Note: the PDK is modified. The flow below ran on ASAP7 with modified .lib files, in which the cells' delays, pin capacitances and power were randomly rescaled. The results are therefore not those of the original ASAP7. The other PDK files (.lef, .gds, wire RC) are unchanged.

[src/rtl/nx_cycle_ctrl_if.sv]
// nx_cycle_ctrl_if: bundle of the controller's mesh-facing, step-control and
// token-bus signals. The master modport is the controller itself; the slave
// modport is the mesh/host side that drives enables, idles and step control.
// Optional macro NX_CYCLE_BREAK_EN adds the breakpoint signals
// break_en_i, break_cycle_i and break_o.
interface nx_cycle_ctrl_if #(
    parameter int DOMAINS       = 1,
    parameter int COLUMNS       = 3,
    parameter int COUNTER_WIDTH = 32,
    parameter int STEP_WIDTH    = 16
);
    logic                     active_i;
    logic [DOMAINS-1:0]       domain_en_i;
    logic [DOMAINS-1:0]       idle_i;
    logic [DOMAINS-1:0]       trigger_o;
    logic [COUNTER_WIDTH-1:0] counter_o;
    logic                     step_mode_i;
    logic                     step_load_i;
    logic [STEP_WIDTH-1:0]    step_count_i;
    logic [STEP_WIDTH-1:0]    steps_left_o;
    logic                     done_o;
    logic                     running_o;
    logic [COLUMNS-1:0]       token_release_i;
    logic [COLUMNS-1:0]       token_grant_o;
`ifdef NX_CYCLE_BREAK_EN
    logic                     break_en_i;
    logic [COUNTER_WIDTH-1:0] break_cycle_i;
    logic                     break_o;

    modport master (
        input  active_i, domain_en_i, idle_i, step_mode_i, step_load_i,
               step_count_i, token_release_i, break_en_i, break_cycle_i,
        output trigger_o, counter_o, steps_left_o, done_o, running_o,
               token_grant_o, break_o
    );

    modport slave (
        output active_i, domain_en_i, idle_i, step_mode_i, step_load_i,
               step_count_i, token_release_i, break_en_i, break_cycle_i,
        input  trigger_o, counter_o, steps_left_o, done_o, running_o,
               token_grant_o, break_o
    );
`else
    modport master (
        input  active_i, domain_en_i, idle_i, step_mode_i, step_load_i,
               step_count_i, token_release_i,
        output trigger_o, counter_o, steps_left_o, done_o, running_o,
               token_grant_o
    );

    modport slave (
        output active_i, domain_en_i, idle_i, step_mode_i, step_load_i,
               step_count_i, token_release_i,
        input  trigger_o, counter_o, steps_left_o, done_o, running_o,
               token_grant_o
    );
`endif
endinterface

[src/rtl/nx_cycle_ctrl.sv]
// nx_cycle_ctrl: simulation-cycle controller for the accelerator top level.
// Issues a one-cycle trigger to every enabled mesh domain once all enabled
// domains are idle, counts issued triggers, grants the column token bus
// during the grant cycle after reset, and supports a bounded step mode that
// halts after a loaded number of triggers with a done pulse on the last one.
// A trigger is only issued after the mesh has visibly gone busy following
// the previous trigger (WAIT_BUSY -> WAIT_IDLE handshake).
// Optional macro NX_CYCLE_BREAK_EN adds a counter breakpoint: when enabled
// and the counter equals break_cycle_i in WAIT_IDLE, the controller halts
// and raises break_o until break_en_i is cleared.
module nx_cycle_ctrl #(
    parameter int DOMAINS       = 1,
    parameter int COLUMNS       = 3,
    parameter int COUNTER_WIDTH = 32,
    parameter int STEP_WIDTH    = 16
) (
    input  logic           clk_i,
    input  logic           rst_i,
    nx_cycle_ctrl_if.master bus
);

    typedef enum logic [1:0] {
        GRANT     = 2'd0,
        WAIT_BUSY = 2'd1,
        WAIT_IDLE = 2'd2,
        HALT      = 2'd3
    } state_t;

    state_t                   state;
    state_t                   state_next;

    logic [DOMAINS-1:0]       trigger_q;
    logic [DOMAINS-1:0]       trigger_next;
    logic [COUNTER_WIDTH-1:0] counter_q;
    logic [COUNTER_WIDTH-1:0] counter_next;
    logic [STEP_WIDTH-1:0]    steps_q;
    logic [STEP_WIDTH-1:0]    steps_next;
    logic                     done_q;
    logic                     done_next;

    logic                     all_idle;
    logic                     any_busy;
    logic                     fire;
    logic                     exhausted;
    logic                     take_fire;

    // Breakpoint hooks; tied off when the breakpoint feature is absent so
    // the FSM below is written once for both builds.
    logic                     break_hit;
    logic                     break_hold;
    logic                     break_release;

    // Disabled domains count as idle and never as busy, so an all-zero mask
    // parks the FSM in WAIT_BUSY.
    assign all_idle  = &(bus.idle_i | ~bus.domain_en_i);
    assign any_busy  = |(~bus.idle_i & bus.domain_en_i);
    assign fire      = bus.active_i && all_idle &&
                       (!bus.step_mode_i || (steps_q != '0));
    assign exhausted = bus.step_mode_i && (steps_q == '0);

`ifdef NX_CYCLE_BREAK_EN
    logic break_q;

    assign break_hit     = bus.break_en_i && (counter_q == bus.break_cycle_i);
    assign break_hold    = break_q;
    assign break_release = break_q && !bus.break_en_i;
    assign bus.break_o   = break_q;

    // Breakpoint halt flag: set on a breakpoint hit in WAIT_IDLE, held while
    // break_en_i stays high (the FSM is in HALT for exactly that span).
    always_ff @(posedge clk_i or posedge rst_i) begin
        if (rst_i) begin
            break_q <= 1'b0;
        end else begin
            break_q <= ((state == WAIT_IDLE) && break_hit) ||
                       (break_q && bus.break_en_i);
        end
    end
`else
    assign break_hit     = 1'b0;
    assign break_hold    = 1'b0;
    assign break_release = 1'b0;
`endif

    // Next-state and next-datapath logic for the trigger handshake FSM.
    always_comb begin
        // NOTE: every variable gets a default first so no path can infer a latch.
        state_next   = state;
        trigger_next = '0;
        counter_next = counter_q;
        steps_next   = steps_q;
        done_next    = 1'b0;
        take_fire    = 1'b0;

        unique case (state)
            GRANT: begin
                state_next = WAIT_BUSY;
            end

            WAIT_BUSY: begin
                if (any_busy) begin
                    state_next = WAIT_IDLE;
                end
            end

            WAIT_IDLE: begin
                // Breakpoint outranks both firing and step exhaustion.
                if (break_hit) begin
                    state_next = HALT;
                end else if (fire) begin
                    take_fire    = 1'b1;
                    trigger_next = bus.domain_en_i;
                    counter_next = counter_q + 1'b1;
                    state_next   = WAIT_BUSY;
                end else if (exhausted) begin
                    state_next = HALT;
                end
            end

            HALT: begin
                // A breakpoint halt is released only by clearing break_en_i;
                // busy was already observed, so resume in WAIT_IDLE.
                if (break_hold) begin
                    if (break_release) begin
                        state_next = WAIT_IDLE;
                    end
                end else if ((bus.step_load_i && (bus.step_count_i != '0)) ||
                             !bus.step_mode_i) begin
                    state_next = WAIT_IDLE;
                end
            end

            default: begin
                state_next = GRANT;
            end
        endcase

        // A load in any state overrides a same-cycle decrement and its done.
        if (bus.step_load_i) begin
            steps_next = bus.step_count_i;
        end else if (take_fire && bus.step_mode_i) begin
            steps_next = steps_q - 1'b1;
            done_next  = (steps_q == STEP_WIDTH'(1));
        end
    end

    // State register; reset re-enters the grant cycle.
    always_ff @(posedge clk_i or posedge rst_i) begin
        // NOTE: sequential state uses non-blocking assignments so all flops
        // sample pre-edge values regardless of process ordering.
        if (rst_i) begin
            state <= GRANT;
        end else begin
            state <= state_next;
        end
    end

    // Registered trigger pulse, cycle counter, step count and done pulse.
    always_ff @(posedge clk_i or posedge rst_i) begin
        if (rst_i) begin
            trigger_q <= '0;
            counter_q <= '0;
            steps_q   <= '0;
            done_q    <= 1'b0;
        end else begin
            trigger_q <= trigger_next;
            counter_q <= counter_next;
            steps_q   <= steps_next;
            done_q    <= done_next;
        end
    end

    assign bus.trigger_o     = trigger_q;
    assign bus.counter_o     = counter_q;
    assign bus.steps_left_o  = steps_q;
    assign bus.done_o        = done_q;
    assign bus.running_o     = (state != HALT);
    assign bus.token_grant_o = (state == GRANT) ? '1 : bus.token_release_i;

endmodule

[src/flat_wrapper.sv]
// flat-port wrapper written by rule: the top's interface ports become plain ports
module nx_cycle_ctrl_flat 
#(
    parameter int DOMAINS       = 1,
    parameter int COLUMNS       = 3,
    parameter int COUNTER_WIDTH = 32,
    parameter int STEP_WIDTH    = 16
)
  (clk_i, rst_i, bus_active_i, bus_domain_en_i, bus_idle_i, bus_step_mode_i, bus_step_load_i, bus_step_count_i, bus_token_release_i, bus_trigger_o, bus_counter_o, bus_steps_left_o, bus_done_o, bus_running_o, bus_token_grant_o);
  nx_cycle_ctrl_if #(.DOMAINS(DOMAINS), .COLUMNS(COLUMNS), .COUNTER_WIDTH(COUNTER_WIDTH), .STEP_WIDTH(STEP_WIDTH)) bus_i ();
  input  logic clk_i;
  input  logic rst_i;
  input wire logic [$bits(bus_i.active_i)-1:0] bus_active_i;
  input wire logic [$bits(bus_i.domain_en_i)-1:0] bus_domain_en_i;
  input wire logic [$bits(bus_i.idle_i)-1:0] bus_idle_i;
  input wire logic [$bits(bus_i.step_mode_i)-1:0] bus_step_mode_i;
  input wire logic [$bits(bus_i.step_load_i)-1:0] bus_step_load_i;
  input wire logic [$bits(bus_i.step_count_i)-1:0] bus_step_count_i;
  input wire logic [$bits(bus_i.token_release_i)-1:0] bus_token_release_i;
  output wire logic [$bits(bus_i.trigger_o)-1:0] bus_trigger_o;
  output wire logic [$bits(bus_i.counter_o)-1:0] bus_counter_o;
  output wire logic [$bits(bus_i.steps_left_o)-1:0] bus_steps_left_o;
  output wire logic [$bits(bus_i.done_o)-1:0] bus_done_o;
  output wire logic [$bits(bus_i.running_o)-1:0] bus_running_o;
  output wire logic [$bits(bus_i.token_grant_o)-1:0] bus_token_grant_o;
  assign bus_i.active_i = bus_active_i;
  assign bus_i.domain_en_i = bus_domain_en_i;
  assign bus_i.idle_i = bus_idle_i;
  assign bus_i.step_mode_i = bus_step_mode_i;
  assign bus_i.step_load_i = bus_step_load_i;
  assign bus_i.step_count_i = bus_step_count_i;
  assign bus_i.token_release_i = bus_token_release_i;
  assign bus_trigger_o = bus_i.trigger_o;
  assign bus_counter_o = bus_i.counter_o;
  assign bus_steps_left_o = bus_i.steps_left_o;
  assign bus_done_o = bus_i.done_o;
  assign bus_running_o = bus_i.running_o;
  assign bus_token_grant_o = bus_i.token_grant_o;
  nx_cycle_ctrl #(.DOMAINS(DOMAINS), .COLUMNS(COLUMNS), .COUNTER_WIDTH(COUNTER_WIDTH), .STEP_WIDTH(STEP_WIDTH)) u_core (.clk_i(clk_i), .rst_i(rst_i), .bus(bus_i));
endmodule
[config.mk]
export PLATFORM = asap7
export DESIGN_NAME = nx_cycle_ctrl_flat
export DESIGN_NICKNAME = d
export VERILOG_FILES = /design/src/rtl/nx_cycle_ctrl_if.sv /design/src/rtl/nx_cycle_ctrl.sv /design/src/flat_wrapper.sv
export SDC_FILE = /design/constraint.sdc
export NUM_CORES = 1
export LEC_CHECK = 0
export BUFFER_PORTS_ARGS = -buffer_cell BUFx2_ASAP7_75t_R
export CORE_MARGIN = 1
export CORE_UTILIZATION = 25
export CORNER = TC
export CTS_CLUSTER_DIAMETER = 30
export DETAILED_ROUTE_END_ITERATION = 8
export PLACE_DENSITY_LB_ADDON = 0.12
export REMOVE_ABC_BUFFERS = 1
export SETUP_SLACK_MARGIN = 40.0
export SLEW_MARGIN = 0
export SYNTH_ARGS = -nofsm -noshare
export SYNTH_HDL_FRONTEND = slang
export SYNTH_SLANG_ARGS = --single-unit
export TC_NLDM_LIB_FILES = /design/modified/asap7sc7p5t_AO_RVT_TT_nldm_211120.lib /design/modified/asap7sc7p5t_INVBUF_RVT_TT_nldm_220122.lib /design/modified/asap7sc7p5t_OA_RVT_TT_nldm_211120.lib /design/modified/asap7sc7p5t_SIMPLE_RVT_TT_nldm_211120.lib /design/modified/asap7sc7p5t_SEQ_RVT_TT_nldm_220123.lib
[constraint.sdc]
# times in ps, capacitances in fF
create_clock -name clk_i -period 540 [get_ports clk_i]
set_clock_uncertainty 5 [all_clocks]
set_input_delay 54 -clock clk_i [delete_from_list [all_inputs] [get_ports clk_i]]
set_output_delay 54 -clock clk_i [all_outputs]
set_load 0.5 [all_outputs]
[asap7_excerpts/config.mk]
# Some lines of asap7/config.mk
# The design's config.mk overrides what is set with ?=.
export DONT_USE_CELLS          = *x1p*_ASAP7* *xp*_ASAP7*
export DONT_USE_CELLS          += SDF* ICG*
export IO_PLACER_H             ?= M4
export IO_PLACER_V             ?= M5
export MIN_ROUTING_LAYER       ?= M2
export MIN_CLK_ROUTING_LAYER   ?= M4
export MAX_ROUTING_LAYER       ?= M7
[asap7_excerpts/tech.lef]
# Some lines of asap7/lef/asap7_tech_1x_201209.lef
LAYER M1
  TYPE ROUTING ;
  DIRECTION VERTICAL ;
  PITCH 0.036 ;
  WIDTH 0.018 ;
END M1
LAYER M2
  TYPE ROUTING ;
  DIRECTION HORIZONTAL ;
  WIDTH 0.018 ;
  PITCH 0.045 0.036 ;
END M2
LAYER M3
  TYPE ROUTING ;
  DIRECTION VERTICAL ;
  PITCH 0.036 ;
  WIDTH 0.018 ;
END M3
LAYER M4
  TYPE ROUTING ;
  DIRECTION HORIZONTAL ;
  PITCH 0.048 ;
  WIDTH 0.024 ;
END M4
LAYER M5
  TYPE ROUTING ;
  DIRECTION VERTICAL ;
  PITCH 0.048 ;
  WIDTH 0.024 ;
END M5
LAYER M6
  TYPE ROUTING ;
  DIRECTION HORIZONTAL ;
  PITCH 0.064 ;
  WIDTH 0.032 ;
END M6
LAYER M7
  TYPE ROUTING ;
  DIRECTION VERTICAL ;
  PITCH 0.064 ;
  WIDTH 0.032 ;
  TYPE ROUTING ;
  DIRECTION VERTICAL ;
END M7
# Some lines of asap7/lef/asap7sc7p5t_28_R_1x_220121a.lef
SITE asap7sc7p5t
  CLASS CORE ;
  SIZE 0.054 BY 0.270 ;
END asap7sc7p5t
[asap7_excerpts/setRC.tcl]
# Some lines of asap7/setRC.tcl
# Resistance in kohm and capacitance in fF, per um of wire. Final timing uses extracted values instead.
set_layer_rc -layer M2 -resistance 4.62311E-02 -capacitance 1.84542E-01
set_layer_rc -layer M3 -resistance 3.63251E-02 -capacitance 1.53955E-01
set_layer_rc -layer M4 -resistance 2.03083E-02 -capacitance 1.89434E-01
set_layer_rc -layer M5 -resistance 1.93005E-02 -capacitance 1.71593E-01
set_layer_rc -layer M6 -resistance 1.18619E-02 -capacitance 1.76146E-01
set_layer_rc -layer M7 -resistance 1.25311E-02 -capacitance 1.47030E-01
set_wire_rc -signal -resistance 3.23151E-02 -capacitance 1.73323E-01
set_wire_rc -clock -resistance 5.13971E-02 -capacitance 1.44549E-01
[asap7_excerpts/modified/cells.lib]
/* modified .lib: these are not the original PDK's values */
/* An excerpt, not the whole library; the values are the modified ones that the flow read. Cells:
   for some kinds of gate, the type with the most total area after synthesis of the first run. It
   also covers part of the worst setup path after layout of the first run. Delay tables are given
   for some arcs of that path, cut to the rows and columns near its slews and loads. Of an arc's
   conditions, only those that set its delay on the path are kept. The other tables are samples, cut
   to their first index points. Units and nominal conditions, the same in each file, are given once.
   Everything else is left out. */
/* /design/modified/asap7sc7p5t_AO_RVT_TT_nldm_211120.lib (modified) */
library (asap7sc7p5t_AO_RVT_TT_nldm_211120) {
  delay_model : table_lookup;
  capacitive_load_unit (1,ff);
  leakage_power_unit : "1pW";
  time_unit : "1ps";
  voltage_unit : "1V";
  input_threshold_pct_fall : 50;
  input_threshold_pct_rise : 50;
  nom_voltage : 0.7;
  output_threshold_pct_fall : 50;
  output_threshold_pct_rise : 50;
  slew_lower_threshold_pct_fall : 10;
  slew_lower_threshold_pct_rise : 10;
  slew_upper_threshold_pct_fall : 90;
  slew_upper_threshold_pct_rise : 90;
  lu_table_template (delay_template_7x7_x1) {
    variable_1 : input_net_transition;
    variable_2 : total_output_net_capacitance;
  }
  cell (AO21x1_ASAP7_75t_R) {
    area : 0.08748;
    leakage_power () {
      value : 93.4264;
    }
    pin (Y) {
      direction : output;
      function : "(A1 * A2) + (B)";
    }
    pin (A1) {
      direction : input;
      capacitance : 0.817357;
      rise_capacitance : 0.817357;
      fall_capacitance : 0.804794;
    }
    pin (A2) {
      direction : input;
      capacitance : 0.837929;
      rise_capacitance : 0.837929;
      fall_capacitance : 0.837327;
    }
    pin (B) {
      direction : input;
      capacitance : 0.838983;
      rise_capacitance : 0.82983;
      fall_capacitance : 0.838983;
    }
  }
  cell (AO221x2_ASAP7_75t_R) {
    area : 0.16038;
    pin (Y) {
      direction : output;
      function : "(A1 * A2) + (B1 * B2) + (C)";
      timing () {
        related_pin : "B1";
        timing_sense : positive_unate;
        timing_type : combinational;
        when : "(A1 * !A2 * B2 * !C)";
        cell_fall (delay_template_7x7_x1) {
          index_1 ("10, 20");
          index_2 ("1.44, 2.88");
          values ( \
            "31.288, 35.0103", \
            "33.6941, 37.4179" \
          );
        }
      }
    }
    pin (A1) {
      direction : input;
      capacitance : 0.692885;
      rise_capacitance : 0.682664;
      fall_capacitance : 0.692885;
    }
    pin (A2) {
      direction : input;
      capacitance : 0.642587;
      rise_capacitance : 0.639663;
      fall_capacitance : 0.642587;
    }
    pin (B1) {
      direction : input;
      capacitance : 0.760812;
      rise_capacitance : 0.760534;
      fall_capacitance : 0.760812;
    }
    pin (B2) {
      direction : input;
      capacitance : 0.712533;
      rise_capacitance : 0.712533;
      fall_capacitance : 0.704431;
    }
    pin (C) {
      direction : input;
      capacitance : 0.707486;
      rise_capacitance : 0.697819;
      fall_capacitance : 0.707486;
    }
  }
}
/* /design/modified/asap7sc7p5t_INVBUF_RVT_TT_nldm_220122.lib (modified) */
library (asap7sc7p5t_INVBUF_RVT_TT_nldm_211120) {
  lu_table_template (delay_template_7x7_x1) {
    variable_1 : input_net_transition;
    variable_2 : total_output_net_capacitance;
  }
  power_lut_template (power_template_7x7_x1) {
    variable_1 : input_transition_time;
    variable_2 : total_output_net_capacitance;
  }
  cell (BUFx2_ASAP7_75t_R) {
    area : 0.0729;
    leakage_power () {
      value : 128.24;
    }
    pin (Y) {
      direction : output;
      function : "A";
      timing () {
        related_pin : "A";
        timing_sense : positive_unate;
        timing_type : combinational;
        cell_rise (delay_template_7x7_x1) {
          index_1 ("5, 10");
          index_2 ("1.44, 2.88");
          values ( \
            "8.74094, 10.4523", \
            "9.65848, 11.3339" \
          );
        }
      }
    }
    pin (A) {
      direction : input;
      capacitance : 0.780047;
      rise_capacitance : 0.780047;
      fall_capacitance : 0.779976;
    }
  }
  cell (INVx1_ASAP7_75t_R) {
    area : 0.04374;
    leakage_power () {
      value : 52.182;
    }
    pin (Y) {
      direction : output;
      function : "!A";
      timing () {
        related_pin : "A";
        timing_sense : negative_unate;
        timing_type : combinational;
        cell_rise (delay_template_7x7_x1) {
          index_1 ("5, 10, 20");
          index_2 ("0.72, 1.44, 2.88");
          values ( \
            "4.3515, 6.19999, 9.81256", \
            "5.4806, 7.31802, 10.9071", \
            "7.30372, 9.61922, 13.3337" \
          );
        }
      }
      internal_power () {
        related_pin : "A";
        rise_power (power_template_7x7_x1) {
          index_1 ("5, 10, 20");
          index_2 ("0.72, 1.44, 2.88");
          values ( \
            "0.147107, 0.150956, 0.153556", \
            "0.140647, 0.144278, 0.14539", \
            "0.138382, 0.140677, 0.14524" \
          );
        }
      }
    }
    pin (A) {
      direction : input;
      capacitance : 0.898896;
      rise_capacitance : 0.898896;
      fall_capacitance : 0.898488;
    }
  }
}
/* /design/modified/asap7sc7p5t_OA_RVT_TT_nldm_211120.lib (modified) */
library (asap7sc7p5t_OA_RVT_TT_nldm_211120) {
  lu_table_template (delay_template_7x7_x1) {
    variable_1 : input_net_transition;
    variable_2 : total_output_net_capacitance;
  }
  cell (OAI22x1_ASAP7_75t_R) {
    area : 0.1458;
    leakage_power () {
      value : 116.123;
    }
    pin (Y) {
      direction : output;
      function : "(!A1 * !A2) + (!B1 * !B2)";
      timing () {
        related_pin : "A1";
        timing_sense : negative_unate;
        timing_type : combinational;
        cell_rise (delay_template_7x7_x1) {
          index_1 ("5, 10");
          index_2 ("0.72, 1.44, 2.88");
          values ( \
            "6.71066, 8.63174, 12.3827", \
            "7.52024, 9.44703, 13.2286" \
          );
        }
      }
    }
    pin (A1) {
      direction : input;
      capacitance : 1.33784;
      rise_capacitance : 1.31777;
      fall_capacitance : 1.33784;
    }
    pin (A2) {
      direction : input;
      capacitance : 1.51025;
      rise_capacitance : 1.51025;
      fall_capacitance : 1.50786;
    }
    pin (B1) {
      direction : input;
      capacitance : 1.22343;
      rise_capacitance : 1.22134;
      fall_capacitance : 1.22343;
    }
    pin (B2) {
      direction : input;
      capacitance : 1.40224;
      rise_capacitance : 1.40224;
      fall_capacitance : 1.38288;
    }
  }
}
/* /design/modified/asap7sc7p5t_SIMPLE_RVT_TT_nldm_211120.lib (modified) */
library (asap7sc7p5t_SIMPLE_RVT_TT_nldm_211120) {
  lu_table_template (delay_template_7x7_x1) {
    variable_1 : input_net_transition;
    variable_2 : total_output_net_capacitance;
  }
  power_lut_template (power_template_7x7_x1) {
    variable_1 : input_transition_time;
    variable_2 : total_output_net_capacitance;
  }
  cell (AND2x4_ASAP7_75t_R) {
    area : 0.1458;
    pin (Y) {
      direction : output;
      function : "(A * B)";
      timing () {
        related_pin : "B";
        timing_sense : positive_unate;
        timing_type : combinational;
        cell_fall (delay_template_7x7_x1) {
          index_1 ("80, 160, 320");
          index_2 ("2.88, 5.76");
          values ( \
            "33.2907, 36.218", \
            "43.9465, 47.1164", \
            "58.8611, 62.5731" \
          );
        }
      }
    }
    pin (A) {
      direction : input;
      capacitance : 1.09442;
      rise_capacitance : 1.09442;
      fall_capacitance : 1.07015;
    }
    pin (B) {
      direction : input;
      capacitance : 1.05547;
      rise_capacitance : 1.05443;
      fall_capacitance : 1.05547;
    }
  }
  cell (AND3x1_ASAP7_75t_R) {
    area : 0.08748;
    leakage_power () {
      value : 86.6536;
    }
    pin (Y) {
      direction : output;
      function : "(A * B * C)";
    }
    pin (A) {
      direction : input;
      capacitance : 0.631038;
      rise_capacitance : 0.630339;
      fall_capacitance : 0.631038;
    }
    pin (B) {
      direction : input;
      capacitance : 0.591726;
      rise_capacitance : 0.591726;
      fall_capacitance : 0.578978;
    }
    pin (C) {
      direction : input;
      capacitance : 0.59095;
      rise_capacitance : 0.59095;
      fall_capacitance : 0.577026;
    }
  }
  cell (AND4x1_ASAP7_75t_R) {
    area : 0.10206;
    pin (Y) {
      direction : output;
      function : "(A * B * C * D)";
      timing () {
        related_pin : "D";
        timing_sense : positive_unate;
        timing_type : combinational;
        cell_rise (delay_template_7x7_x1) {
          index_1 ("10, 20");
          index_2 ("5.76, 11.52, 23.04");
          values ( \
            "46.3741, 66.2602, 105.424", \
            "47.698, 67.6, 106.765" \
          );
        }
      }
    }
    pin (A) {
      direction : input;
      capacitance : 0.636243;
      rise_capacitance : 0.635005;
      fall_capacitance : 0.636243;
    }
    pin (B) {
      direction : input;
      capacitance : 0.591197;
      rise_capacitance : 0.591197;
      fall_capacitance : 0.579051;
    }
    pin (C) {
      direction : input;
      capacitance : 0.587755;
      rise_capacitance : 0.587755;
      fall_capacitance : 0.573616;
    }
    pin (D) {
      direction : input;
      capacitance : 0.607524;
      rise_capacitance : 0.607524;
      fall_capacitance : 0.593638;
    }
  }
  cell (AND5x2_ASAP7_75t_R) {
    area : 0.2916;
    pin (Y) {
      direction : output;
      function : "(A * B * C * D * E)";
      timing () {
        related_pin : "B";
        timing_sense : positive_unate;
        timing_type : combinational;
        cell_rise (delay_template_7x7_x1) {
          index_1 ("20, 40, 80");
          index_2 ("5.76, 11.52, 23.04");
          values ( \
            "41.7138, 53.0017, 73.4388", \
            "45.6327, 56.9683, 77.4135", \
            "51.8185, 63.3076, 83.9289" \
          );
        }
      }
    }
    pin (A) {
      direction : input;
      capacitance : 1.06723;
      rise_capacitance : 1.06097;
      fall_capacitance : 1.06723;
    }
    pin (B) {
      direction : input;
      capacitance : 1.0154;
      rise_capacitance : 1.0154;
      fall_capacitance : 0.978869;
    }
    pin (C) {
      direction : input;
      capacitance : 1.04627;
      rise_capacitance : 1.04627;
      fall_capacitance : 1.00903;
    }
    pin (D) {
      direction : input;
      capacitance : 1.01395;
      rise_capacitance : 1.01395;
      fall_capacitance : 0.970148;
    }
    pin (E) {
      direction : input;
      capacitance : 1.00038;
      rise_capacitance : 1.00038;
      fall_capacitance : 0.95829;
    }
  }
  cell (NAND2x1_ASAP7_75t_R) {
    area : 0.08748;
    leakage_power () {
      value : 74.8131;
    }
    pin (Y) {
      direction : output;
      function : "(!A) + (!B)";
      timing () {
        related_pin : "A";
        timing_sense : negative_unate;
        timing_type : combinational;
        cell_rise (delay_template_7x7_x1) {
          index_1 ("5, 10");
          index_2 ("0.72, 1.44, 2.88");
          values ( \
            "5.39609, 6.93748, 9.94386", \
            "6.2881, 7.88008, 10.8764" \
          );
        }
      }
    }
    pin (A) {
      direction : input;
      capacitance : 1.41596;
      rise_capacitance : 1.41596;
      fall_capacitance : 1.36418;
    }
    pin (B) {
      direction : input;
      capacitance : 1.41617;
      rise_capacitance : 1.41405;
      fall_capacitance : 1.41617;
    }
  }
  cell (NOR3x1_ASAP7_75t_R) {
    area : 0.16038;
    leakage_power () {
      value : 61.8328;
    }
    pin (Y) {
      direction : output;
      function : "(!A * !B * !C)";
      timing () {
        related_pin : "A";
        timing_sense : negative_unate;
        timing_type : combinational;
        cell_rise (delay_template_7x7_x1) {
          index_1 ("5, 10");
          index_2 ("0.72, 1.44, 2.88");
          values ( \
            "4.58167, 6.07555, 8.97735", \
            "5.25505, 6.79035, 9.6706" \
          );
        }
      }
    }
    pin (A) {
      direction : input;
      capacitance : 1.34216;
      rise_capacitance : 1.34216;
      fall_capacitance : 1.33902;
    }
    pin (B) {
      direction : input;
      capacitance : 1.30377;
      rise_capacitance : 1.25151;
      fall_capacitance : 1.30377;
    }
    pin (C) {
      direction : input;
      capacitance : 1.2599;
      rise_capacitance : 1.20212;
      fall_capacitance : 1.2599;
    }
  }
  cell (OR4x1_ASAP7_75t_R) {
    area : 0.10206;
    leakage_power () {
      value : 81.7207;
    }
    pin (Y) {
      direction : output;
      function : "(A) + (B) + (C) + (D)";
      timing () {
        related_pin : "A";
        timing_sense : positive_unate;
        timing_type : combinational;
        cell_rise (delay_template_7x7_x1) {
          index_1 ("5, 10");
          index_2 ("0.72, 1.44");
          values ( \
            "7.693, 9.44045", \
            "8.6591, 10.3983" \
          );
        }
      }
    }
    pin (A) {
      direction : input;
      capacitance : 0.733295;
      rise_capacitance : 0.733295;
      fall_capacitance : 0.728773;
    }
    pin (B) {
      direction : input;
      capacitance : 0.678782;
      rise_capacitance : 0.665521;
      fall_capacitance : 0.678782;
    }
    pin (C) {
      direction : input;
      capacitance : 0.673766;
      rise_capacitance : 0.660546;
      fall_capacitance : 0.673766;
    }
    pin (D) {
      direction : input;
      capacitance : 0.697695;
      rise_capacitance : 0.682394;
      fall_capacitance : 0.697695;
    }
  }
  cell (TIEHIx1_ASAP7_75t_R) {
    area : 0.04374;
    leakage_power () {
      value : 0.806686;
    }
    pin (H) {
      direction : output;
      function : "1";
    }
  }
  cell (XNOR2x2_ASAP7_75t_R) {
    area : 0.16038;
    leakage_power () {
      value : 260.191;
    }
    pin (Y) {
      direction : output;
      function : "(A * B) + (!A * !B)";
      timing () {
        related_pin : "A";
        timing_sense : positive_unate;
        timing_type : combinational;
        when : "B";
        cell_rise (delay_template_7x7_x1) {
          index_1 ("5, 10, 20");
          index_2 ("1.44, 2.88, 5.76");
          values ( \
            "14.5237, 16.9748, 21.184", \
            "15.2894, 17.7402, 21.9503", \
            "16.7805, 19.2231, 23.4176" \
          );
        }
      }
      internal_power () {
        related_pin : "B";
        when : "!A";
        rise_power (power_template_7x7_x1) {
          index_1 ("5, 10");
          index_2 ("1.44, 2.88, 5.76");
          values ( \
            "0.705155, 0.716442, 0.727533", \
            "0.699454, 0.710273, 0.720958" \
          );
        }
      }
    }
    pin (A) {
      direction : input;
      capacitance : 1.11855;
      rise_capacitance : 1.11365;
      fall_capacitance : 1.11855;
    }
    pin (B) {
      direction : input;
      capacitance : 1.0814;
      rise_capacitance : 1.0814;
      fall_capacitance : 0.961135;
    }
  }
}
/* /design/modified/asap7sc7p5t_SEQ_RVT_TT_nldm_220123.lib (modified) */
library (asap7sc7p5t_SEQ_RVT_TT_nldm_220123) {
  lu_table_template (delay_template_7x7) {
    variable_1 : input_net_transition;
    variable_2 : total_output_net_capacitance;
  }
  power_lut_template (passive_power_template_7x1) {
    variable_1 : input_transition_time;
  }
  cell (DFFASRHQNx1_ASAP7_75t_R) {
    area : 0.37908;
    leakage_power () {
      value : 219.302;
    }
    pin (QN) {
      direction : output;
      function : "IQN";
      timing () {
        related_pin : "CLK";
        timing_sense : non_unate;
        timing_type : rising_edge;
        cell_rise (delay_template_7x7) {
          index_1 ("10, 20");
          index_2 ("1.44, 2.88, 5.76");
          values ( \
            "41.9008, 48.0459, 58.2036", \
            "44.3292, 50.4676, 60.6218" \
          );
        }
      }
    }
    pin (CLK) {
      direction : input;
      capacitance : 0.560108;
      rise_capacitance : 0.560108;
      fall_capacitance : 0.557926;
      internal_power () {
        when : "(!D * !RESETN * !SETN * !QN)";
        rise_power (passive_power_template_7x1) {
          index_1 ("5, 10, 20");
          values ( \
            "0.325757, 0.322212, 0.316258" \
          );
        }
      }
    }
    pin (D) {
      direction : input;
      capacitance : 0.679632;
      rise_capacitance : 0.679632;
      fall_capacitance : 0.676094;
    }
    pin (RESETN) {
      direction : input;
      capacitance : 0.895146;
      rise_capacitance : 0.895146;
      fall_capacitance : 0.892162;
    }
    pin (SETN) {
      direction : input;
      capacitance : 1.30613;
      rise_capacitance : 1.30346;
      fall_capacitance : 1.30613;
    }
    ff (IQN,IQNN) {
      clear : "!SETN";
      clocked_on : "CLK";
      next_state : "!D";
      preset : "!RESETN";
    }
  }
}
(results with the modified .lib)
---- After elaboration in Yosys (flattened, before gate mapping) ----
Cells that the tools add are included.
Widths: inputs -> output; s select.
storage, ports and cells
  register bits after elaboration ......... 52
  input port bits ......................... 26
  output and inout port bits .............. 54
cells by class
  $add $sub $neg .......................... 2
  equal/unequal tests ..................... 8
  mux-type cells .......................... 14
  bitwise gates (word level) .............. 4
  reductions and logical operators ........ 15
operators by type and width
  kind                   count
  $add 32x1->32 const B  1
  $mux 16                2
  $reduce_bool 16->1     2
  $eq 16x1->1 const B    1
  $logic_not 16->1       1
  $sub 16x1->16 const B  1
  $mux 2                 4
  $pmux 2 s4             1
  $mux 1                 6
  $logic_and 1x1->1      5
  $eq 2x2->1 const B     2
  $ne 2x1->1 const B     2
  $mux 3                 1
  $ne 3x1->1 const B     1
  $reduce_and 3->1       1
  $eq 2x1->1 const B     1
  $logic_not 2->1        1
  $logic_or 1x1->1       2
  $ne 2x2->1 const B     1
  $not 1->1              2
  $reduce_and 2->1       1
  $reduce_bool 2->1      1
  $and 1x1->1            1
  $logic_not 1->1        1
  $or 1x1->1             1

---- Longest topological paths before layout ----
Gate-level depths: netlist of the first run.
  depth after elaboration ................. 9
  gate-level depth with buffers ........... 7
  depth with buffers taken out ............ 5

---- Worst setup path before layout of the first run ----
OpenSTA, ideal clock, no wires.
  kind .................................... reg-to-reg
  start ................................... register u_core.steps_q[9], in the netlist u_core.bus.steps_left_o[9]
  end ..................................... register u_core.steps_q[11], in the netlist u_core.bus.steps_left_o[11]
  arrival ................................. 219.7 ps
  slack ................................... 297.8 ps
  cell stages (with the launch flop) ...... 8
  buffers on the path ..................... 2
  path through ............................ DFFASRHQNx1 > AND5x2 > AND4x1 > BUFx5 > AOI211x1 > BUFx3 > AO21x1 > OAI22x1
on the way
  word-level cells in the longest chain between the ends .. 7
  elaborated cells on any way between the ends .. 10
RTL lines
  element                                                line                  text
  from (decl)                                            nx_cycle_ctrl.sv:36   logic [STEP_WIDTH-1:0] steps_q;
  from (signal assigned)                                 nx_cycle_ctrl.sv:168  steps_q <= steps_next;
  branches (longest 7 deep; another with $sub 16x1->16)  -
Parallel ways; which one is timed is not known. The select of a mux whose other input is x is not followed.
A chain may end at the register's enable or synchronous reset.

---- Final worst setup path of the first run ----
  start ................................... register u_core.steps_q[9], in the netlist u_core.bus.steps_left_o[9]
  end ..................................... register u_core.steps_q[2], in the netlist u_core.bus.steps_left_o[2]
on the way
  word-level cells in the longest chain between the ends .. 7
RTL lines
  element                             line                  text
  $reduce_bool 16->1                  nx_cycle_ctrl.sv:58   (!bus.step_mode_i || (steps_q != '0));
  $logic_or 1x1->1                    nx_cycle_ctrl.sv:58
  $logic_and 1x1->1                   nx_cycle_ctrl.sv:57   assign fire = bus.active_i && all_idle &&
  $mux 1                              nx_cycle_ctrl.sv:110  end else if (fire) begin
  $mux 1                              nx_cycle_ctrl.sv:95   unique case (state)
  $logic_and 1x1->1                   nx_cycle_ctrl.sv:141  end else if (take_fire && bus.step_mode_i) begin
  $reduce_bool 2->1 (no source line)  -
No other way between the ends.

---- Use of the excerpt's cells after synthesis of the first run ----
instances and area
  library cell      count  area (um^2)
  DFFASRHQNx1       52     19.712
  XNOR2x2           32     5.132
  INVx1             62     2.712
  OR4x1             21     2.143
  AO21x1            15     1.312
  NAND2x1           11     0.962
  AND3x1            10     0.875
  AND4x1            8      0.816
  BUFx2             11     0.802
  OAI22x1           5      0.729
  AO221x2           2      0.321
  AND2x4            2      0.292
  AND5x2            1      0.292
  NOR3x1            1      0.160
  TIEHIx1           1      0.044
  other types (21)  88     10.031
  all cells         322    46.335

---- Worst setup path after layout of the first run, arc by arc ----
With extracted wires. A load is pins plus wire; the timer also models wire resistance, so a delay can differ from the table's value at that load.
launch
  kind .................................... reg-to-reg
  clock arrival at the launching flip-flop .. 32.0 ps
arcs
  library cell  arc      edges       wire delay to the input (ps)  input slew (ps)  fanout  output load (fF)  arc delay (ps)
  DFFASRHQNx1   CLK->QN  rise->rise  0.0                           17.3             6       5.70              59.5
  AND5x2        B->Y     rise->rise  0.4                           46.3             3       2.61              40.4
  AND4x1        D->Y     rise->rise  0.2                           18.8             7       7.81              54.2
  AOI211x1      A1->Y    rise->fall  0.6                           67.3             13      15.39             100.5
  AND2x4        B->Y     fall->fall  2.8                           189.9            5       5.48              49.6
  AO221x2       B1->Y    fall->fall  0.3                           17.1             1       0.90              31.6
at the end point
  arrival ................................. 372.0 ps
  required time ........................... 562.6 ps
  slack ................................... 190.6 ps

(results with the modified .lib)
==> summary.txt, run 1 <==
STA
  • Minimum clock period: 349 ps
  • Setup ws final: 191 ps
  • Final Hold Viols: 0
  • RSZ-0062 raised after global routing: no
  • Max_slew headroom: 0.254
  • Final period utilization: 0.647
  • Setup violators final: 0
  • Final slew viol count: 0
  • Worst-margin pin slew: 239 ps
  • Final TNS setup: 0 ps
  • Fmax: 2860 MHz

Route
  • Detailed Route WL: 1.13 mm
  • Vias/cell: 6.42
  • Via count: 3505
  • Routed Antenna Nets: 0
  • 1st-pass router iterations: 4
  • Routed wire per std cell: 2.08 um
  • Initial DRC Count: 65
  • Drc violations: 0

Final layout
  • Syn-to-layout area delta: 22.7%
  • Nets: 471
  • Ant. Diodes: 0
  • Final cell count without fillers: 546
  • Ratio of cells with drive above 1 in the final layout: 0.357

Place
  • Placed insts: 538
  • Pre-CTS setup slack: 196 ps
  • Placed wire-length estimate: 838 um
  • PortBufs: 79
  • Gpl congestion: 0.527

Global routing
  • GRT overflow: 0
  • First-pass GRT wire length: 1.72 mm
  • Vias in the first global route: 3265
  • Largest net degree at the start of global routing: 36
  • Gr usage total: 0.0561

CTS
  • Post-CTS Hold Fix Bufs: 0
  • CTS root buffer: BUFx4
  • Total setup buffers inserted after CTS: 0
  • Clock tree buffer depth: 2
  • TritonCTS clock tree: built
  • TritonCTS buffer count: 5
  • Clock sink total: 52
  • CTS-repair resized insts: 0
  • CTS H-Tree Depth: 2
  • Worst-Skew Late Latency: 33 ps
  • Clock slew at reported path FFs: 17 ps

Worst setup path
  • Crit path from: u_core.bus.steps_left_o[9]
  • Setup CP Type: reg2reg
  • CP required: 563 ps
  • Max FO, Critical Path: 13
  • Critical Path Sink Type: flip-flop
  • Reg2reg start: u_core.bus.steps_left_o[9]
  • CP startpoint kind: flip-flop
  • CP arrival: 372 ps

Hold path
  • HP Class: in2reg
  • Min-delay src: bus_idle_i

Yosys
  • Xor and xnor fraction of the mapped netlist area: 0.111
  • FFs w/ async S/R, synth: 1.00
  • Simple-gate area share of the yosys netlist: 0.239
  • Cell count after synthesis: 322
  • Register bit total from synthesis: 52
  • Avg Cell Area, Syn: 0.144 sq um
  • Largest family of logic cells by synthesized area: simple AND/OR/NAND/NOR gates
  • Adder-Cell Fraction of Synth Area: 0
  • Seq/Total Area, Yosys: 0.425
  • Most common flop cell mapped by yosys: DFFASRHQNx1
  • Count of cell types in the netlist: 36
  • Compound-Gate Fraction of Synth Area: 0.139
  • Ys Warns: 1
  • Netlist Area Pre-Place: 46.3 sq um

Floorplan
  • Core box area: 183 sq um
  • Die area: 244 sq um
  • Die Width: 15.6 um
  • Die Ht: 15.6 um
  • Row count: 50
  • I/O pins: 80
  • Initial core utilization: 0.253

Power
  • Clk pwr share: 0.212
  • Switching share of power: 0.352
  • P_int: 0.000239 W
  • Tot Pwr: 0.000369 W
  • VDD IR-drop max: 0.00138 V
  • Comb power frac: 0.341
  • Pleak: 31.1 nW
  • Power per cell area: 6500 nW/um^2
  • Sequential share of power: 0.447
  • Switching power: 0.000130 W

Flow run
  • # Max-Cap Violations: 0

Status
  • Status: finished clean
cells in the mapped netlist (8+ instances only):
master       count  area share
BUFx2           11       0.017
OR4x1           21       0.046
DFFASRHQNx1     52        0.43
AND4x1           8       0.018
INVx1           62       0.059
AND2x2           9       0.017
XNOR2x2         32        0.11
OR5x1           15       0.038
AND3x1          10       0.019
NAND2x1         11       0.021
OR3x1           19       0.036
AO21x1          15       0.028
worst max-delay path, cell delays in order (launching register included):
cell         delay [ps]
DFFASRHQNx1          59
AND5x2               40
AND4x1               54
AOI211x1            101
AND2x4               50
AO221x2              32
flip-flops by register name, indices dropped and copies added, names as in the netlist:
register and count:
u_core.bus.trigger_o 1, u_core.bus.counter_o 32, u_core.state 2, u_core.bus.done_o 1, u_core.bus.steps_left_o 16
through the flow:
step,area (sq um),utilization,hold WS (ps)
2_1_floorplan,47.3,-,37.6
3_3_place_gp,56.1,0.307,40.5
3_5_place_dp,56.1,0.307,41.1
4_1_cts,56.8,0.311,27.2
5_1_grt,56.8,0.311,26.9
6_report,56.8,0.311,28.4
per-layer routing:
metal | up-vias | wire (um) | track usage
M1 | 1310 | - | -
M4 | 45 | 80 | 0.0224
M2 | 1979 | 478 | 0.128
M5 | 0 | 47 | 0.0182
M3 | 171 | 528 | 0.106
M7 | - | 0 | 0
M6 | 0 | 0 | 0
cell families after synthesis:
group / Yosys count
other cells: 1
flops: 52
compound gates: 51
simple gates: 109
xor+xnor: 32
buf+inv: 77
worst paths after layout:
path | to | slack, ps | depth (start not counted)
worst max-delay path | u_core.bus.steps_left_o[2] | 191 | 5
worst min-delay path | u_core.state[1] | 28 | 3
worst max register to register | u_core.bus.steps_left_o[2] | 191 | 5
worst min register to register | u_core.bus.steps_left_o[7] | 40 | 1
max in group asynchronous | u_core.bus.steps_left_o[2] | 371 | 3
min in group asynchronous | u_core.bus.counter_o[2] | 72 | 2
power by group through the flow:
| stage | Sequential, W | Combinational (W) | Clock (W) |
|---|---|---|---|
| 2_1_floorplan | 0.000164 | 0.0000820 | 0 |
| 3_3_place_gp | 0.000168 | 0.000127 | 0 |
| 3_5_place_dp | 0.000168 | 0.000127 | 0 |
| 4_1_cts | 0.000165 | 0.000128 | 0.0000807 |
| 5_1_grt | 0.000166 | 0.000133 | 0.0000837 |
| 6_report | 0.000165 | 0.000126 | 0.0000783 |
placed cells by master (no fill, tap or decap), drive strengths merged:
master and instances:
AND2 12, NOR2 1, OA221 3, DFFASRHQN 52, OAI21 5, OR2 5, OA21 6, AO221 2
AOI221 2, OR4 21, AOI211 2, AND3 10, NAND3 1, OR3 19, AO21 15, NAND2 11
AND5 3, AOI21 3, AO211 1, BUF 85, TIEHI 52, OA33 1, OA211 6, NOR3 1
XNOR2 32, OAI22 5, OR5 15, INV 65, AND4 10
final cells by class:
type | count | area (sq um)
Clock buffer | 5 | 0.510
Clock inverter | 3 | 0.219
Fill cell | 926 | 126
Inverter | 62 | 2.71
Multi-Input combinational cell | 192 | 22.6
Sequential cell | 52 | 19.7
Tap cell | 100 | 2.92
Tie cell | 52 | 2.27
Timing Repair Buffer | 80 | 5.85
Note: power is estimated with default switching activity, not from simulation.
==> inputs of run 2 (changes only) <==
==> constraint.sdc (replaced) <==
# times in ps, capacitances in fF
create_clock -name clk_i -period 300 [get_ports clk_i]
set_clock_uncertainty 5 [all_clocks]
set_input_delay 30 -clock clk_i [delete_from_list [all_inputs] [get_ports clk_i]]
set_output_delay 30 -clock clk_i [all_outputs]
set_load 0.5 [all_outputs]
(results with the modified .lib)
==> run 2 against run 1 <==
Compared with the run above: die area unchanged; maximum frequency up 38%; clock-buffer cell count unchanged; first-iteration DRC count up 69%; utilization up 0.68 points; setup slack worse by 140 ps; total power up 84%; register-to-register slack worse by 140 ps; combinational power up 91%; sequential power up 79%; sequential cell count unchanged; critical path depth up 1; critical path type unchanged.
==> summary.txt, run 2 (same netlist as run 1, synthesis figures left out) <==
Status
  • Status: finished clean

Floorplan
  • Core box area: 183 sq um
  • Die Ht: 15.6 um
  • Row count: 50
  • Die Width: 15.6 um
  • I/O pins: 80
  • Initial core utilization: 0.253
  • Die area: 244 sq um

STA
  • Fmax: 3940 MHz
  • Final slew viol count: 0
  • Setup ws final: 46.3 ps
  • Final Hold Viols: 0
  • Final period utilization: 0.846
  • Max_slew headroom: 0.556
  • Setup violators final: 0
  • Worst-margin pin slew: 142 ps
  • RSZ-0062 raised after global routing: no
  • Minimum clock period: 254 ps

Hold path
  • Hold-critical path endpoint: u_core.state[1]
  • HP Class: in2reg
  • Min-delay src: bus_idle_i
  • Min-Delay Path Depth: 3

CTS
  • TritonCTS clock tree: built
  • Clock slew at reported path FFs: 18 ps
  • CTS root buffer: BUFx4
  • Clock tree buffer depth: 2
  • CTS-repair resized insts: 0
  • Total setup buffers inserted after CTS: 0
  • CTS H-Tree Depth: 2
  • Clock sink total: 52
  • Post-CTS Hold Fix Bufs: 0
  • TritonCTS buffer count: 5
  • Worst-Skew Late Latency: 33 ps

Worst setup path
  • Critical Path Sink Type: flip-flop
  • CP arrival: 270 ps
  • Reg2reg start: u_core.bus.steps_left_o[11]
  • Setup CP Type: reg2reg
  • CP required: 316 ps
  • Crit path from: u_core.bus.steps_left_o[11]
  • Reg2Reg Setup Slack: 46 ps
  • Max FO, Critical Path: 10
  • FF-to-FF path depth: 6
  • CP startpoint kind: flip-flop
  • RR Endpoint: u_core.bus.steps_left_o[15]

Final layout
  • Most frequent cells in the layout: 79 x BUFx2, 62 x INVx1, 52 x DFFASRHQNx1, 52 x TIEHIx1, 32 x XNOR2x2
  • Ant. Diodes: 0
  • Fin util: 0.317
  • Ratio of cells with drive above 1 in the final layout: 0.376
  • Most common cell after layout, fill and taps aside: BUFx2
  • Nets: 485
  • Filler cells: 919
  • Syn-to-layout area delta: 25.3%
  • Max reg flops: 32
  • Final cell count without fillers: 560

Route
  • Routed Antenna Nets: 0
  • Detailed Route WL: 1.14 mm
  • Drc violations: 0
  • 1st-pass router iterations: 3
  • Initial DRC Count: 110
  • Routed wire per std cell: 2.03 um
  • Vias/cell: 6.32
  • Via count: 3538

Power
  • Pleak: 33.0 nW
  • Power per cell area: 11700 nW/um^2
  • VDD IR-drop max: 0.00315 V
  • Tot Pwr: 0.000679 W

Place
  • Pre-CTS setup slack: 46.7 ps
  • Placed insts: 548
  • Gpl congestion: 0.521
  • Placed wire-length estimate: 859 um
  • PortBufs: 79

Global routing
  • Gr usage total: 0.0570
  • First-pass GRT wire length: 1.76 mm
  • GRT overflow: 0
  • Vias in the first global route: 3396
  • Largest net degree at the start of global routing: 30

Flow run
  • # Max-Cap Violations: 0
[run 2: cell count changes in the layout (fill, tap and decap cells not counted)]
cell / change
BUFx3: +14
INVx5: +1
INVx2: +1
INVx3: -2
[run 2: worst max-delay path by stage]
stage / endpoint / slack [ps]
4_1_cts: u_core.bus.steps_left_o[15] / 44
6_report: u_core.bus.steps_left_o[15] / 46
5_1_grt: u_core.bus.steps_left_o[15] / 40
2_1_floorplan: u_core.bus.steps_left_o[1] / -11
3_3_place_gp: u_core.bus.steps_left_o[15] / 49
3_5_place_dp: u_core.bus.steps_left_o[15] / 47
[run 2: critical path, stage by stage, from the launching register on]
cell and delay, ps:
DFFASRHQNx1 55, AND5x2 42, AND4x1 29, BUFx3 14
AO211x2 44, AND2x4 30, AO21x1 20
[run 2: area by class of cell]
| class | count | area (sq um) | area share |
|---|---|---|---|
| Tie cell | 52 | 2.27 | 0.0392 |
| Inverter | 62 | 2.71 | 0.0467 |
| Clock inverter | 3 | 0.233 | 0.00402 |
| Multi-Input combinational cell | 192 | 22.6 | 0.390 |
| Sequential cell | 52 | 19.7 | 0.339 |
| Tap cell | 100 | 2.92 | 0.0502 |
| Timing Repair Buffer | 94 | 7.07 | 0.122 |
| Clock buffer | 5 | 0.510 | 0.00879 |
[run 2: metal layers]
metal / up-vias / wire length (um) / GRT usage
M1: 1338 / - / -
M3: 158 / 541 / 0.111
M4: 43 / 69 / 0.0188
M7: - / 0 / 0
M6: 0 / 0 / 0
M5: 0 / 49 / 0.0214
M2: 1999 / 476 / 0.128
[run 2: power breakdown]
group	internal [W]	switching [W]
logic	0.000135	0.000106
clock network	0.0000569	0.0000855
registers	0.000250	0.0000460
total	0.000442	0.000237
[run 2: through the flow]
step | cell area (sq um) | setup TNS, ps | hold slack (ps)
floorplan | 47.3 | -39.5 | 28.2
global placement | 57.0 | 0 | 40.0
detailed placement | 57.0 | 0 | 40.3
CTS | 57.7 | 0 | 2.76
global route | 58.1 | 0 | 3.68
finish | 58.1 | 0 | 3.69
==> inputs of run 3 (changes only) <==
==> constraint.sdc (replaced) <==
# times in ps, capacitances in fF
create_clock -name clk_i -period 230 [get_ports clk_i]
set_clock_uncertainty 5 [all_clocks]
set_input_delay 23 -clock clk_i [delete_from_list [all_inputs] [get_ports clk_i]]
set_output_delay 23 -clock clk_i [all_outputs]
set_load 0.5 [all_outputs]
(results with the modified .lib)
==> run 3 against run 2 <==
Compared with the run above: total power is 45% higher; maximum frequency is 16% higher; combinational power is 68% higher; via count is 2.8% higher; setup slack worse by 36 ps; first-iteration DRC count is 29% lower; register-to-register slack worse by 36 ps; critical path depth is 1 higher; critical path type unchanged; critical endpoint is now u_core.bus.steps_left_o[1]; largest cell class unchanged; largest power group is now combinational logic; highest routed layer unchanged.
==> summary.txt, run 3 (same netlist as run 1, synthesis figures left out) <==
Worst setup path
  • CP startpoint kind: flip-flop
  • Critical Path Sink Type: flip-flop
  • CP required: 246 ps
  • Max FO, Critical Path: 9
  • FF-to-FF path depth: 7
  • CP arrival: 235 ps
  • Setup CP Type: reg2reg

STA
  • Worst-margin pin slew: 123 ps
  • Final TNS setup: 0 ps
  • Fmax: 4560 MHz
  • RSZ-0062 raised after global routing: yes
  • Max_slew headroom: 0.616
  • Worst Hold Slack: 2.62 ps
  • Setup violators final: 0
  • Final period utilization: 0.953
  • Final Hold Viols: 0
  • Minimum clock period: 219 ps
  • Final slew viol count: 0

Hold path
  • Min-Delay Path Depth: 4
  • HP Class: in2reg

Final layout
  • Most common cell after layout, fill and taps aside: BUFx2
  • Ratio of cells with drive above 1 in the final layout: 0.418
  • Filler cells: 963
  • Ant. Diodes: 0
  • Most frequent cells in the layout: 81 x BUFx2, 62 x INVx1, 52 x DFFASRHQNx1, 52 x TIEHIx1, 35 x BUFx3
  • Max reg flops: 32
  • Nets: 515
  • Fin area: 61.5 sq um
  • Fin util: 0.336
  • Area of the multi-input gates: 22.9 sq um
  • Syn-to-layout area delta: 32.8%
  • Sequential cell area: 19.7 sq um

Floorplan
  • Core box area: 183 sq um
  • Initial core utilization: 0.253
  • Die Width: 15.6 um
  • Die area: 244 sq um
  • I/O pins: 80
  • Die Ht: 15.6 um
  • Row count: 50

Global routing
  • Most Crowded Layer GR: M2
  • First-pass GRT wire length: 1.82 mm
  • Vias in the first global route: 3452
  • GRT overflow: 0
  • Gr usage total: 0.0590
  • M2 Usage GRT: 0.126
  • M3 GRT Util: 0.120
  • Largest net degree at the start of global routing: 53
  • M4 Use GR: 0.0233

Place
  • Placed cell areas: 59.2 sq um
  • Gpl congestion: 0.527
  • PortBufs: 79
  • Placed wire-length estimate: 860 um

Status
  • Status: finished clean

CTS
  • Clock slew at reported path FFs: 18 ps
  • CTS root buffer: BUFx4
  • Worst-Skew Late Latency: 33 ps
  • CTS H-Tree Depth: 2
  • Clock tree buffer depth: 2
  • TritonCTS clock tree: built
  • TritonCTS buffer count: 5
  • Clock sink total: 52

Route
  • Drc violations: 0
  • Vias/cell: 6.16
  • Routed Antenna Nets: 0
  • Routed wire per std cell: 1.99 um
  • Initial DRC Count: 78
  • 1st-pass router iterations: 2
  • Via count: 3636
  • Detailed Route WL: 1.17 mm

Power
  • Pleak: 38.3 nW
  • VDD IR-drop max: 0.00375 V
  • Power per cell area: 16000 nW/um^2

Flow run
  • # Max-Cap Violations: 0
==> run 3: changes by cell type in the layout (fill, tap and decap cells not counted), sizes merged <==
| cell | before | now |
|---|---|---|
| INV | 65 | 63 |
| BUF | 99 | 130 |
| OR5 | 15 | 16 |
==> run 3: final timing paths <==
kind,start,end,slack (ps)
worst max-delay path,u_core.bus.steps_left_o[12],u_core.bus.steps_left_o[1],11
worst min-delay path,bus_step_count_i[11],u_core.bus.steps_left_o[11],3
worst max register to register,u_core.bus.steps_left_o[12],u_core.bus.steps_left_o[1],11
worst min register to register,u_core.bus.steps_left_o[6],u_core.bus.steps_left_o[6],42
max in group asynchronous,rst_i,u_core.bus.counter_o[23],180
min in group asynchronous,rst_i,u_core.bus.counter_o[3],6
==> run 3: where the power goes <==
group	internal (W)	total (W)	switching [W]
Clock	0.000117	0.000223	0.000106
Sequential	0.000325	0.000358	0.0000324
Combinational	0.000229	0.000406	0.000177
Total	0.000672	0.000987	0.000315
==> run 3: worst max-delay path: stages (launching register included) <==
cell,delay [ps]
DFFASRHQNx1,47
AND5x2,38
AND4x1,32
BUFx3,13
AO211x2,27
BUFx6f,11
OA211x2,16
AO221x2,18
==> run 3: final cells by class <==
class | count | area share
clock buffers | 7 | 0.0140
well taps | 100 | 0.0474
multi-input cells | 193 | 0.373
inverters | 62 | 0.0441
flip-flops and latches | 52 | 0.320
repair buffers | 123 | 0.163
tie cells | 52 | 0.0370
clock inverters | 1 | 0.00119
==> run 3: metal layers <==
metal / wire length (um) / up-vias
M7: 0 / -
M6: 0 / 0
M5: 45 / 0
M4: 90 / 42
M3: 580 / 175
M2: 458 / 2018
M1: - / 1401
==> run 3: repair_timing <==
item | in CTS | in global routing
pin swaps | 7 | 20
resized for setup | 8 | 1
setup endpoints to repair | 52 | 52
gates cloned | 1 | 0
hold buffers | 2 | 0
setup buffers | 6 | 2
hold endpoints to repair | 2 | 0
==> run 3: stage by stage <==
stage               instances  worst slack [ps]  total power (W)
floorplan                 358             -81.2         0.000577
global placement          571              8.03         0.000761
detailed placement        571              6.54         0.000760
CTS                       588              10.6         0.000993
global route              590              4.94          0.00102
finish                    590              10.8         0.000987
